### config.mk
export PLATFORM = ihp-sg13g2
export DESIGN_NAME = dbus_arb
export DESIGN_NICKNAME = d
export VERILOG_FILES = /design/src/rtl/yd_bus_defs.sv /design/src/rtl/dbus_arb_pick.sv /design/src/rtl/dbus_arb.sv
export SDC_FILE = /design/constraint.sdc
export NUM_CORES = 1
export LEC_CHECK = 0
export ABC_AREA = 0
export BUFFER_PORTS_ARGS = -buffer_cell sg13g2_buf_2
export CAP_MARGIN = 40
export CELL_PAD_IN_SITES_DETAIL_PLACEMENT = 1
export CELL_PAD_IN_SITES_GLOBAL_PLACEMENT = 1
export CORE_MARGIN = 18
export CORE_UTILIZATION = 22
export CTS_CLUSTER_DIAMETER = 100
export DETAILED_ROUTE_END_ITERATION = 16
export PLACE_DENSITY = 0.86
export SKIP_LAST_GASP = 1
export SLEW_MARGIN = 20
export SYNTH_ARGS = -nofsm -noshare
export SYNTH_HDL_FRONTEND = slang
export SYNTH_SLANG_ARGS = --single-unit
export TNS_END_PERCENT = 5
### constraint.sdc
create_clock -name clk -period 1 [get_ports clk]
set_clock_uncertainty 0.05 [all_clocks]
set_input_delay 0 -clock clk [delete_from_list [all_inputs] [get_ports clk]]
set_output_delay 0 -clock clk [all_outputs]
set_load 0.005 [all_outputs]
### src/rtl/yd_bus_defs.sv
// +--------------------------------------------------------------------------+
// | yd_bus_defs : shared data-bus widths, master indices, lock limit default  |
// | Rev 1.0                                                                  |
// +--------------------------------------------------------------------------+
`default_nettype none

package yd_bus_defs;

  localparam int AW_DEF       = 16;
  localparam int DW_DEF       = 16;
  localparam int LOCK_MAX_DEF = 8;

  typedef enum logic {
    MST_CORE = 1'b0,
    MST_AUX  = 1'b1
  } mst_e;

  function automatic mst_e other_mst(input mst_e m);
    return (m == MST_CORE) ? MST_AUX : MST_CORE;
  endfunction

endpackage

`default_nettype wire

### src/rtl/dbus_arb_pick.sv
// +--------------------------------------------------------------------------+
// | dbus_arb_pick : combinational winner selection for the two-master arbiter |
// | Rev 1.0                                                                  |
// +--------------------------------------------------------------------------+
`default_nettype none

module dbus_arb_pick
  import yd_bus_defs::*;
(
  input  logic [1:0] req,
  input  logic [1:0] lock,
  input  logic       hold_vld,
  input  logic       hold_idx,
  input  logic       timeout,
  input  logic       tie_idx,
  output logic       win_vld,
  output logic       win_idx,
  output logic       win_hold
);

  logic hold_keeps;
  logic other_idx;

  assign hold_keeps = hold_vld && req[hold_idx] && lock[hold_idx] && !timeout;
  assign other_idx  = ~hold_idx;

  always_comb begin
    win_vld  = 1'b0;
    win_idx  = MST_CORE;
    win_hold = 1'b0;
    if (hold_keeps) begin
      win_vld  = 1'b1;
      win_idx  = hold_idx;
      win_hold = 1'b1;
    end else if (timeout && req[other_idx]) begin
      // A timed-out holder hands over to the waiting master, bypassing the tie rule.
      win_vld = 1'b1;
      win_idx = other_idx;
    end else if (&req) begin
      win_vld = 1'b1;
      win_idx = tie_idx;
    end else if (req[MST_CORE]) begin
      win_vld = 1'b1;
      win_idx = MST_CORE;
    end else if (req[MST_AUX]) begin
      win_vld = 1'b1;
      win_idx = MST_AUX;
    end
  end

endmodule

`default_nettype wire

### src/rtl/dbus_arb.sv
// +--------------------------------------------------------------------------+
// | dbus_arb : two-master single-beat data-bus arbiter with locked bursts.    |
// | Optional round-robin tie-break: DBUS_ARB_RR_EN.  Rev 1.0                 |
// +--------------------------------------------------------------------------+
`default_nettype none

module dbus_arb
  import yd_bus_defs::*;
#(
  parameter int AW       = AW_DEF,
  parameter int DW       = DW_DEF,
  parameter int LOCK_MAX = LOCK_MAX_DEF
) (
  input  logic          clk,
  input  logic          rst,
  input  logic          m0_req,
  input  logic          m1_req,
  input  logic          m0_lock,
  input  logic          m1_lock,
  input  logic          m0_we,
  input  logic          m1_we,
  input  logic [AW-1:0] m0_addr,
  input  logic [AW-1:0] m1_addr,
  input  logic [DW-1:0] m0_wdata,
  input  logic [DW-1:0] m1_wdata,
  output logic          m0_gnt,
  output logic          m1_gnt,
  output logic          m0_rvalid,
  output logic          m1_rvalid,
  output logic [DW-1:0] m0_rdata,
  output logic [DW-1:0] m1_rdata,
  output logic [AW-1:0] s_addr,
  output logic [DW-1:0] s_din,
  output logic          s_we,
  input  logic [DW-1:0] s_dout
);

  localparam int CW = $clog2(LOCK_MAX + 1);

  logic          hold_vld;
  mst_e          hold_idx;
  logic [CW-1:0] lock_cnt;
  logic          timeout;
  logic          tie_idx;
  logic          win_vld;
  logic          win_idx;
  logic          win_hold;
  logic          win_lock;
  logic          win_we;
  logic [AW-1:0] win_addr;
  logic [DW-1:0] win_wdata;

  assign timeout = hold_vld && (lock_cnt == CW'(LOCK_MAX));

`ifdef DBUS_ARB_RR_EN
  mst_e last;

  always_ff @(posedge clk) begin
    if (rst) begin
      last <= MST_AUX;
    end else if (win_vld) begin
      last <= mst_e'(win_idx);
    end
  end

  assign tie_idx = other_mst(last);
`else
  assign tie_idx = MST_CORE;
`endif

  dbus_arb_pick u_pick (
    .req      ({m1_req, m0_req}),
    .lock     ({m1_lock, m0_lock}),
    .hold_vld (hold_vld),
    .hold_idx (hold_idx),
    .timeout  (timeout),
    .tie_idx  (tie_idx),
    .win_vld  (win_vld),
    .win_idx  (win_idx),
    .win_hold (win_hold)
  );

  assign m0_gnt = win_vld && (win_idx == MST_CORE);
  assign m1_gnt = win_vld && (win_idx == MST_AUX);

  assign win_lock  = (win_idx == MST_AUX) ? m1_lock  : m0_lock;
  assign win_we    = (win_idx == MST_AUX) ? m1_we    : m0_we;
  assign win_addr  = (win_idx == MST_AUX) ? m1_addr  : m0_addr;
  assign win_wdata = (win_idx == MST_AUX) ? m1_wdata : m0_wdata;

  assign s_we   = win_vld && win_we;
  assign s_addr = win_vld ? win_addr  : '0;
  assign s_din  = win_vld ? win_wdata : '0;

  // Any grant without lock, or a cycle with no grant at all, ends ownership.
  always_ff @(posedge clk) begin
    if (rst) begin
      hold_vld <= 1'b0;
      hold_idx <= MST_CORE;
      lock_cnt <= '0;
    end else if (win_vld && win_lock) begin
      if (win_hold) begin
        lock_cnt <= lock_cnt + CW'(1);
      end else begin
        hold_vld <= 1'b1;
        hold_idx <= mst_e'(win_idx);
        lock_cnt <= CW'(1);
      end
    end else begin
      hold_vld <= 1'b0;
      lock_cnt <= '0;
    end
  end

  always_ff @(posedge clk) begin
    if (rst) begin
      m0_rvalid <= 1'b0;
      m1_rvalid <= 1'b0;
    end else begin
      m0_rvalid <= m0_gnt && !m0_we;
      m1_rvalid <= m1_gnt && !m1_we;
    end
  end

  assign m0_rdata = m0_rvalid ? s_dout : '0;
  assign m1_rdata = m1_rvalid ? s_dout : '0;

endmodule

`default_nettype wire

==> results of run 1 <==
-- cell usage after synthesis (2+ instances only) --
| master | count | share of area, % |
|---|---|---|
| a21oi_1 | 3 | 1.2 |
| and4_1 | 2 | 1.3 |
| mux2_1 | 27 | 22 |
| mux2_2 | 7 | 6.2 |
| nor2b_1 | 38 | 15 |
| nand2b_1 | 4 | 1.6 |
| buf_1 | 6 | 1.9 |
| nor2_1 | 5 | 1.6 |
| a21o_1 | 2 | 1.1 |
| inv_1 | 3 | 0.73 |
| o21ai_1 | 2 | 0.81 |
| nor4_1 | 2 | 0.97 |
| and2_1 | 34 | 14 |
| dfrbpq_1 | 8 | 17 |
| nand2_1 | 4 | 1.3 |
| buf_16 | 3 | 6.1 |
-- worst min-delay path, delay by kind of cell --
kind	cells	cell delay, ps
buffers and inverters	1	70
AND/OR/NAND/NOR	1	80
multiplexers	1	130
-- state kept, by name, indices dropped and copies added (netlist names) --
signal / cells
hold_idx: 1
m1_rvalid: 1
hold_vld: 1
m0_rvalid: 1
lock_cnt: 4
-- layout make-up --
class	instances	area share [%]
sequential	8	9.91
multi-input combinational	139	41.0
timing repair buffer	198	46.1
tie	8	1.45
clock buffer	3	1.09
inverter	3	0.407
-- through the flow --
step                instance area [um^2]  utilization (%)  setup slack (ps)
finish                              4010             40.7              -312
global route                        4010             40.7              -388
CTS                                 3960             40.2              -315
detailed placement                  3790             38.5              -204
global placement                    3790             38.5             -95.5
floorplan                           2300                -             -30.4
-- power groups by stage --
stage                     Combinational, mW  Sequential [mW]  Clock (mW)
final                                 0.531            0.452       0.181
after global routing                  0.576            0.452       0.205
after CTS                             0.524            0.451       0.187
after detailed placement              0.507            0.456           0
after global placement                0.490            0.455           0
after floorplan                       0.241            0.456           0
-- routing by layer --
metal	routed length (um)	track usage (%)	vias to the layer above
Metal2	4990	15.8	681
Metal4	72	0	0
Metal5	0	0	-
Metal3	4690	11.7	14
Metal1	-	-	924
-- kinds of logic (layout without fill, tap and decap cells) --
family / Yosys count / in the layout / synth area share, %
flops: 8 / 8 / 17.5
xor+xnor: 2 / 2 / 1.30
buf+inv: 13 / 204 / 9.80
mux: 34 / 34 / 28.1
simple gates: 95 / 95 / 39.2
compound gates: 8 / 8 / 3.81
other cells: 1 / 8 / 0.324
-- how the worst max path moves through the flow --
stage,from,to,slack [ps],depth (start not counted)
2_1_floorplan,lock_cnt[3],lock_cnt[0],-30,6
3_3_place_gp,lock_cnt[3],s_addr[2],-100,8
3_5_place_dp,hold_idx,s_addr[1],-200,8
4_1_cts,lock_cnt[3],s_din[9],-310,8
5_1_grt,hold_idx,s_we,-390,9
6_report,lock_cnt[3],s_we,-310,8
-- timing repair --
action	CTS	global route
endpoints found under the hold margin	3	0
gates cloned	0	0
pin swaps	3	2
gates resized for setup	4	5
hold buffers	3	0
setup buffers	8	3
setup endpoints to repair	43	43
==> key figures, run 1 <==
Pwr
  – Leakage: 356 nW
  – Sw power: 0.269 mW
  – Clock power frac: 15.6%
  – P per Cell Area: 290 nW/um^2
  – Sw Ratio: 23.1%
  – Comb power frac: 45.6%
  – Power, Total: 1.16 mW
  – Peak VDD IR: 0.00278 V
  – Power Internal: 0.895 mW
  – Seq pwr share: 38.8%

Timing
  – Setup violators final: 43
  – Slew @ Worst Pin: 199 ps
  – Rel. slew slack: 92.1%
  – Crit share post-route: 131%
  – Hold slack: 98.1 ps
  – F_max: 762 MHz
  – Max Slew Vio Count: 0
  – Max-fanout violation count: 0
  – Fin Setup TNS: -11,260 ps
  – Final setup margin: -312 ps
  – RSZ-0062 raised after global routing: true
  – Min cycle time layout: 1310 ps
  – Final hold viol count: 0

Synth
  – Ys Warns: 1
  – Mean Syn Cell Area: 13.9 um^2
  – Synth Flop Type: dfrbpq_1
  – Synth cell types: 27
  – Post-synthesis sequential area ratio: 17.5%
  – Post-Syn Instances: 161
  – FF+latch count, synth: 8
  – Post-Synthesis Cell Area: 2240 um^2

Detailed routing
  – Vias per std cell: 4.51
  – DRT Wirelength: 9750 um
  – DR iter-0 viols: 77
  – Avg WL per Cell: 27.2 um
  – Vias: 1,619
  – # DRC: 0
  – Post-route ant nets: 0
  – First drt pass iteration count: 4

Global route
  – Global-route wire length before repair: 14,000 um
  – Number of global-route vias before repair: 1,787
  – Total gr overflow: 0
  – Total Routing Usage GR: 6.77%
  – Largest net degree at the start of global routing: 9
  – Initial antenna violation count: 0

Floorplan
  – Die X: 137 um
  – Die ar.: 18,700 um^2
  – # IOs: 157
  – Area of the core: 9860 um^2
  – Initial Utilization: 22.7%
  – Die Y: 137 um
  – Rows: 26
  – Tap cell count: 0

Placement
  – Final Wtd Congestion: 0.617
  – Post-DP HPWL: 8660 um
  – PortBufs: 156
  – Cell count after placement: 342

Critical path
  – Worst R2R End: m0_rvalid
  – CP endpoint kind: output pin
  – WP data required: 950 ps
  – Worst setup SP type: register
  – Register-to-Register Path Depth: 8
  – Critical path's slowest cell: and4_1
  – Critical path's top delay family: simple AND/OR/NAND/NOR gates
  – Kind of critical path: reg -> out
  – RR Startpoint: lock_cnt[3]
  – CP Cell Sequence: nor2b_2 -> and4_1 -> nor3_2 -> buf_2 -> buf_8 -> mux2_2 -> nor2b_2 -> buf_2
  – Crit-path max FO: 7
  – Largest stage delay, worst path: 200 ps
  – Worst path arrival time: 1260 ps
  – Reg-to-reg setup timing slack: -200 ps
  – Critical path buffers and inverters: 3

Clock network
  – CTS buffer count: 3
  – CTS tree: done
  – Worst-skew pair later-pin latency: 160 ps
  – CTS H-Tree Depth: 1
  – CTS clock-pin slew for the worst setup and hold paths: 40 ps
  – CTS sink cnt: 8
  – Root Driver: buf_4
  – Clk buf depth: 2

Cells and area
  – Commonest non-fill, non-tap cell in the layout: buf_2
  – Share of layout cells above drive strength 1: 52.1%
  – Commonest cells after routing, fill and taps aside: buf_2 (158), and2_1 (34), nor2b_1 (32), buf_1 (31), mux2_1 (27)
  – Layout Nets: 449
  – P&R area growth vs syn: 78.9%
  – Antenna diode count: 0
  – Register area: 397 um^2
  – Footprint of the multi-input gates: 1640 um^2
  – Fin cells: 359
  – Layout fillers: 780

Min path
  – Hold endpoint: lock_cnt[0]
  – Hold_sp: m1_lock
  – HP Class: in -> reg
  – Hold Crit Depth: 3

Status
  – Failing checks: setup timing
  – Outcome: complete, but fails checks

Job
  – Max-cap violation count: 0
(Power assumes the default switching activity.)
==> run 2, diff against run 1 <==
- HOLD_SLACK_MARGIN: not set -> 0.15
==> key figures, run 2 (synthesis results as in run 1) <==
Global route
  – Total gr overflow: 0 (unchanged)
  – Global-route wire length before repair: 14,300 um (+2.5%)
  – Initial antenna violation count: 0 (unchanged)
  – Largest net degree at the start of global routing: 9 (unchanged)
  – Number of global-route vias before repair: 1,824 (+2.1%)
  – Total Routing Usage GR: 6.93% (+0.16 points)

Pwr
  – Sw Ratio: 22.9% (-0.15 points)
  – Comb power frac: 46.6% (+1.0 points)
  – Seq pwr share: 38.2% (-0.6 points)
  – Power Internal: 0.912 mW (+1.9%)
  – Sw power: 0.272 mW (+1.0%)
  – Peak VDD IR: 0.00278 V (about the same)
  – P per Cell Area: 286 nW/um^2 (-1.5%)
  – Power, Total: 1.18 mW (+1.7%)
  – Leakage: 350 nW (-1.7%)
  – Clock power frac: 15.3% (-0.3 points)

Cells and area
  – Footprint of the multi-input gates: 1640 um^2 (unchanged)
  – Antenna diode count: 0 (unchanged)
  – Max reg flops: 4 (unchanged)
  – Layout fillers: 776 (-0.51%)
  – Commonest non-fill, non-tap cell in the layout: buf_2
  – Most flop-heavy register: lock_cnt
  – P&R area growth vs syn: 84.7%
  – Layout Nets: 457 (+1.8%)
  – Fin cells: 367 (+2.2%)
  – Register area: 397 um^2 (unchanged)
  – Commonest cells after routing, fill and taps aside: buf_2 (158), and2_1 (34), nor2b_1 (32), buf_1 (31), mux2_1 (27)
  – Share of layout cells above drive strength 1: 51.0% (-1.1 points)

Detailed routing
  – DR iter-0 viols: 64 (-17%)
  – Post-route ant nets: 0 (unchanged)
  – # DRC: 0 (unchanged)
  – Vias: 1,655 (+2.2%)
  – Vias per std cell: 4.51 (about the same)
  – Avg WL per Cell: 27.2 um (+0.29%)
  – DRT Wirelength: 10000 um (+2.5%)
  – First drt pass iteration count: 4 (unchanged)

Timing
  – Final hold viol count: 0 (unchanged)
  – Rel. slew slack: 92.0% (about the same)
  – Min cycle time layout: 1310 ps (-1.40 ps)
  – RSZ-0062 raised after global routing: true
  – Setup violators final: 43 (unchanged)
  – Max Slew Vio Count: 0 (unchanged)
  – F_max: 763 MHz (+0.11%)
  – Final setup margin: -310 ps (+1.40 ps)
  – Crit share post-route: 131% (-0.14 points)
  – Slew @ Worst Pin: 199 ps (+0.243 ps)
  – Max-fanout violation count: 0 (unchanged)

Floorplan
  – # IOs: 157 (unchanged)
  – Die Y: 137 um (unchanged)
  – Area of the core: 9860 um^2 (unchanged)
  – Tap cell count: 0 (unchanged)
  – Die ar.: 18,700 um^2 (unchanged)
  – Die X: 137 um (unchanged)
  – Initial Utilization: 22.7% (unchanged)
  – Rows: 26 (unchanged)

Min path
  – HP Class: in -> out
  – Hold_sp: s_dout[7]
  – Hold endpoint: m0_rdata[7]
  – Hold Crit Depth: 3 (unchanged)

Critical path
  – Critical path's slowest cell: dfrbpq_2
  – Worst path arrival time: 1260 ps (about the same)
  – Critical path buffers and inverters: 3 (unchanged)
  – Reg-to-reg setup timing slack: -200 ps (about the same)
  – Largest stage delay, worst path: 180 ps (-20 ps)
  – Worst R2R End: m0_rvalid
  – CP endpoint kind: output pin
  – Worst setup SP type: register
  – RR Startpoint: lock_cnt[3]
  – Kind of critical path: reg -> out
  – CP Cell Sequence: nor2b_2 -> and4_1 -> nor3_2 -> buf_2 -> buf_8 -> mux2_2 -> nor2b_2 -> buf_2
  – Crit path depth: 8 (unchanged)
  – Register-to-Register Path Depth: 8 (unchanged)
  – Crit-path max FO: 7 (unchanged)
  – Critical path's top delay family: simple AND/OR/NAND/NOR gates
  – WP data required: 950 ps (about the same)

Placement
  – Final Wtd Congestion: 0.617 (unchanged)
  – Cell count after placement: 342 (unchanged)
  – Post-DP HPWL: 8660 um (unchanged)
  – PortBufs: 156 (unchanged)

Status
  – Failing checks: setup timing
  – Outcome: complete, but fails checks

Clock network
  – CTS buffer count: 3 (unchanged)
  – CTS clock-pin slew for the worst setup and hold paths: 40 ps (about the same)
  – CTS tree: done
  – Worst-skew pair later-pin latency: 160 ps (about the same)
  – CTS sink cnt: 8 (unchanged)
  – Root Driver: buf_4
  – Clk buf depth: 2 (unchanged)
  – CTS H-Tree Depth: 1 (unchanged)

Job
  – Max-cap violation count: 0 (unchanged)
==> run 2: cell count changes in the layout (fill, tap and decap cells not counted) <==
cell	previous run	this run
dlygate4sd3_1	3	11
==> run 2: what timing repair did <==
item,CTS,global route
hold buffers,11,0
endpoints found under the setup margin,43,43
setup buffers,8,3
pin swaps,3,2
gates resized for setup,4,5
hold endpoints to repair,13,0
==> run 2: power groups by stage <==
stage               clock network, mW  registers (mW)  logic, mW
finish                          0.181           0.452      0.552
global route                    0.205           0.452      0.596
CTS                             0.187           0.451      0.543
detailed placement                  0           0.456      0.507
global placement                    0           0.455      0.490
floorplan                           0           0.456      0.241
==> run 2: how the worst max path moves through the flow <==
stage,from,to,slack (ps)
CTS,lock_cnt[3],s_din[9],-310
global placement,lock_cnt[3],s_addr[2],-100
global route,hold_idx,s_we,-390
detailed placement,hold_idx,s_addr[1],-200
floorplan,lock_cnt[3],lock_cnt[0],-30
finish,lock_cnt[3],s_we,-310
==> run 2: metal layers <==
layer   GRT usage [%]  wire length, um
Metal5              0                0
Metal4              0               59
Metal3           11.8             4740
Metal2           16.4             5200
==> run 2: worst reg2reg max path: cells and delay by family, from the launching register on <==
| kind | cells | stage delay, ps |
|---|---|---|
| buf+inv | 4 | 350 |
| simple gates | 4 | 460 |
| flops | 1 | 180 |
==> run 2: through the flow <==
step                      worst slack, ps  TNS (ps)  hold WS, ps  area [um^2]  util (%)
after floorplan                     -30.4     -80.1         1.78         2300         -
after global placement              -95.5     -1990         78.1         3790      38.5
after detailed placement             -204     -5440         83.4         3790      38.5
after CTS                            -315    -10550          151         4090      41.5
after global routing                 -388    -14610          159         4140      42.0
final                                -310    -11220          149         4140      42.0
==> run 2: final cells by class <==
cell class / instances / area share, %
multi-input cells: 139 / 39.7
inverters: 3 / 0.395
clock buffers: 3 / 1.05
repair buffers: 206 / 47.8
flip-flops and latches: 8 / 9.60
tie cells: 8 / 1.40
==> run 3, diff against run 2 <==
- CTS_BUF_LIST: not set -> sg13g2_buf_4 sg13g2_buf_8 sg13g2_buf_16
- PLACE_DENSITY: 0.86 -> not set
- PLACE_DENSITY_LB_ADDON: not set -> 0.1
==> key figures, run 3 (synthesis results as in run 1) <==
Timing
  – Final setup margin: -292 ps (+17.7 ps)
  – Max-fanout violation count: 0 (unchanged)
  – Final hold viol count: 0 (unchanged)
  – Max Slew Vio Count: 0 (unchanged)
  – RSZ-0062 raised after global routing: true
  – F_max: 774 MHz (+1.4%)
  – Fin Setup TNS: -9370 ps (+1850 ps)
  – Crit share post-route: 129% (-1.8 points)
  – Min cycle time layout: 1290 ps (-17.7 ps)
  – Slew @ Worst Pin: 155 ps (-45.0 ps)
  – Setup violators final: 39 (-9.3%)
  – Rel. slew slack: 93.8% (+1.8 points)

Global route
  – Largest net degree at the start of global routing: 9 (unchanged)
  – Global-route wire length before repair: 14,000 um (-2.3%)
  – Total Routing Usage GR: 6.65% (-0.29 points)
  – Total gr overflow: 0 (unchanged)
  – Number of global-route vias before repair: 1,887 (+3.5%)
  – Initial antenna violation count: 0 (unchanged)

Clock network
  – CTS tree: done
  – Clk buf depth: 2 (unchanged)
  – Worst-skew pair later-pin latency: 170 ps (about the same)
  – CTS H-Tree Depth: 1 (unchanged)
  – CTS buffer count: 3 (unchanged)
  – Root Driver: buf_4
  – CTS clock-pin slew for the worst setup and hold paths: 40 ps (about the same)
  – CTS sink cnt: 8 (unchanged)

Cells and area
  – Antenna diode count: 0 (unchanged)
  – Most flop-heavy register: lock_cnt
  – Commonest non-fill, non-tap cell in the layout: buf_2
  – Layout Nets: 452 (-1.1%)
  – Layout fillers: 784 (+1.0%)
  – Commonest cells after routing, fill and taps aside: buf_2 (160), nor2b_1 (35), and2_1 (34), mux2_1 (27), buf_1 (27)
  – Share of layout cells above drive strength 1: 51.2% (+0.29 points)
  – Max reg flops: 4 (unchanged)
  – P&R area growth vs syn: 81.5%
  – Final Cell Area: 4070 um^2 (-1.7%)

Critical path
  – Crit-path max FO: 8 (+1)
  – CP endpoint kind: output pin
  – Kind of critical path: reg -> out
  – Worst path arrival time: 1240 ps (-20 ps)
  – WP data required: 950 ps (about the same)
  – Cell mode on critical path: buf_2
  – Critical path's slowest cell: dfrbpq_2
  – Largest stage delay, worst path: 190 ps (about the same)
  – CP Cell Sequence: nor2b_2 -> a21oi_2 -> nor3_2 -> buf_8 -> buf_2 -> mux2_2 -> nor2b_1 -> buf_2
  – Worst setup SP type: register

Detailed routing
  – DR iter-0 viols: 54 (-16%)
  – Vias: 1,619 (-2.2%)
  – DRT Wirelength: 9290 um (-7.1%)
  – Post-route ant nets: 0 (unchanged)
  – Wl on Metal2: 5330 um (+2.6%)
  – # DRC: 0 (unchanged)
  – Metal4 wire len: 0 um (-100%)
  – Vias per std cell: 4.46 (-1.1%)
  – First drt pass iteration count: 3 (-1)
  – Avg WL per Cell: 25.6 um (-6.0%)
  – Metal3 wire length: 3960 um (-17%)

Floorplan
  – Initial Utilization: 22.7% (unchanged)
  – # IOs: 157 (unchanged)
  – Tap cell count: 0 (unchanged)
  – Rows: 26 (unchanged)
  – Die Y: 137 um (unchanged)
  – Die ar.: 18,700 um^2 (unchanged)
  – Die X: 137 um (unchanged)
  – Area of the core: 9860 um^2 (unchanged)

Status
  – Outcome: complete, but fails checks
  – Failing checks: setup timing

Pwr
  – Power, Total: 1.18 mW (-0.46%)
  – P per Cell Area: 290 nW/um^2 (+1.3%)
  – Peak VDD IR: 0.00789 V (+180%)
  – Leakage: 354 nW (+1.2%)

Placement
  – PortBufs: 156 (unchanged)
  – Final Wtd Congestion: 0.621 (+0.58%)
  – Placed inst area: 3840 um^2 (+1.2%)
  – Post-DP HPWL: 8240 um (-4.8%)

Min path
  – HP Class: in -> out

Job
  – Max-cap violation count: 0 (unchanged)
-- run 3: cell types whose count changed in the layout (fill, tap and decap cells not counted), moves of 2 or more --
cell,delta
buf_2,+2
buf_1,-4
nor2b_1,+3
nor2b_2,-3
dlygate4sd3_1,-2
-- run 3: final timing paths --
check	start	to	slack (ps)	cells past startpoint
hold / removal	s_dout[9]	m0_rdata[9]	150	3
setup reg to reg	lock_cnt[3]	hold_vld	-120	6
setup / recovery	lock_cnt[3]	s_addr[15]	-290	8
hold reg to reg	hold_idx	hold_idx	340	3
-- run 3: stage by stage --
stage          cells  hold WS, ps  setup slack (ps)  utilization (%)
6_report         363          147              -292             41.3
5_1_grt          363          159              -387             41.3
4_1_cts          362          150              -307             41.1
3_5_place_dp     349         85.1              -119             38.9
3_3_place_gp     349         85.3              -114             38.9
2_1_floorplan    168         1.78             -30.4                -
-- run 3: worst max-delay path, delay by kind of cell (launching register included) --
| family | cells | cell delay, ps |
|---|---|---|
| compound gates | 1 | 80 |
| simple gates | 3 | 330 |
| buf+inv | 3 | 290 |
| mux | 1 | 170 |
| flops | 1 | 190 |
-- run 3: power breakdown --
group	internal (mW)	switching (mW)	total [mW]
Clock	0.113	0.0821	0.195
Sequential	0.446	0.00533	0.451
Combinational	0.348	0.183	0.532
-- run 3: layout make-up --
type,count,area (um^2),area share [%]
clock buffers,3,43.5,1.07
tie cells,8,58.1,1.43
repair buffers,201,1910,47.0
multi-input cells,139,1630,40.1
inverters,3,16.3,0.401
flip-flops and latches,8,399,9.81
clock inverters,1,5.44,0.134
-- run 3: what timing repair did --
action / CTS / global route
hold endpoints to repair: 12 / 0
hold buffers: 9 / 0
pin swaps: 2 / 1
setup buffers: 0 / 1
resized for setup: 3 / 4
endpoints found under the setup margin: 40 / 43
-- run 3: layer usage --
| metal | vias up | track usage, % | share of wire (%) |
|---|---|---|---|
| Metal1 | 931 | - | - |
| Metal2 | 688 | 17.0 | 57 |
| Metal3 | 0 | 10.4 | 43 |
| Metal4 | 0 | 0 | 0 |
| Metal5 | - | 0 | 0 |
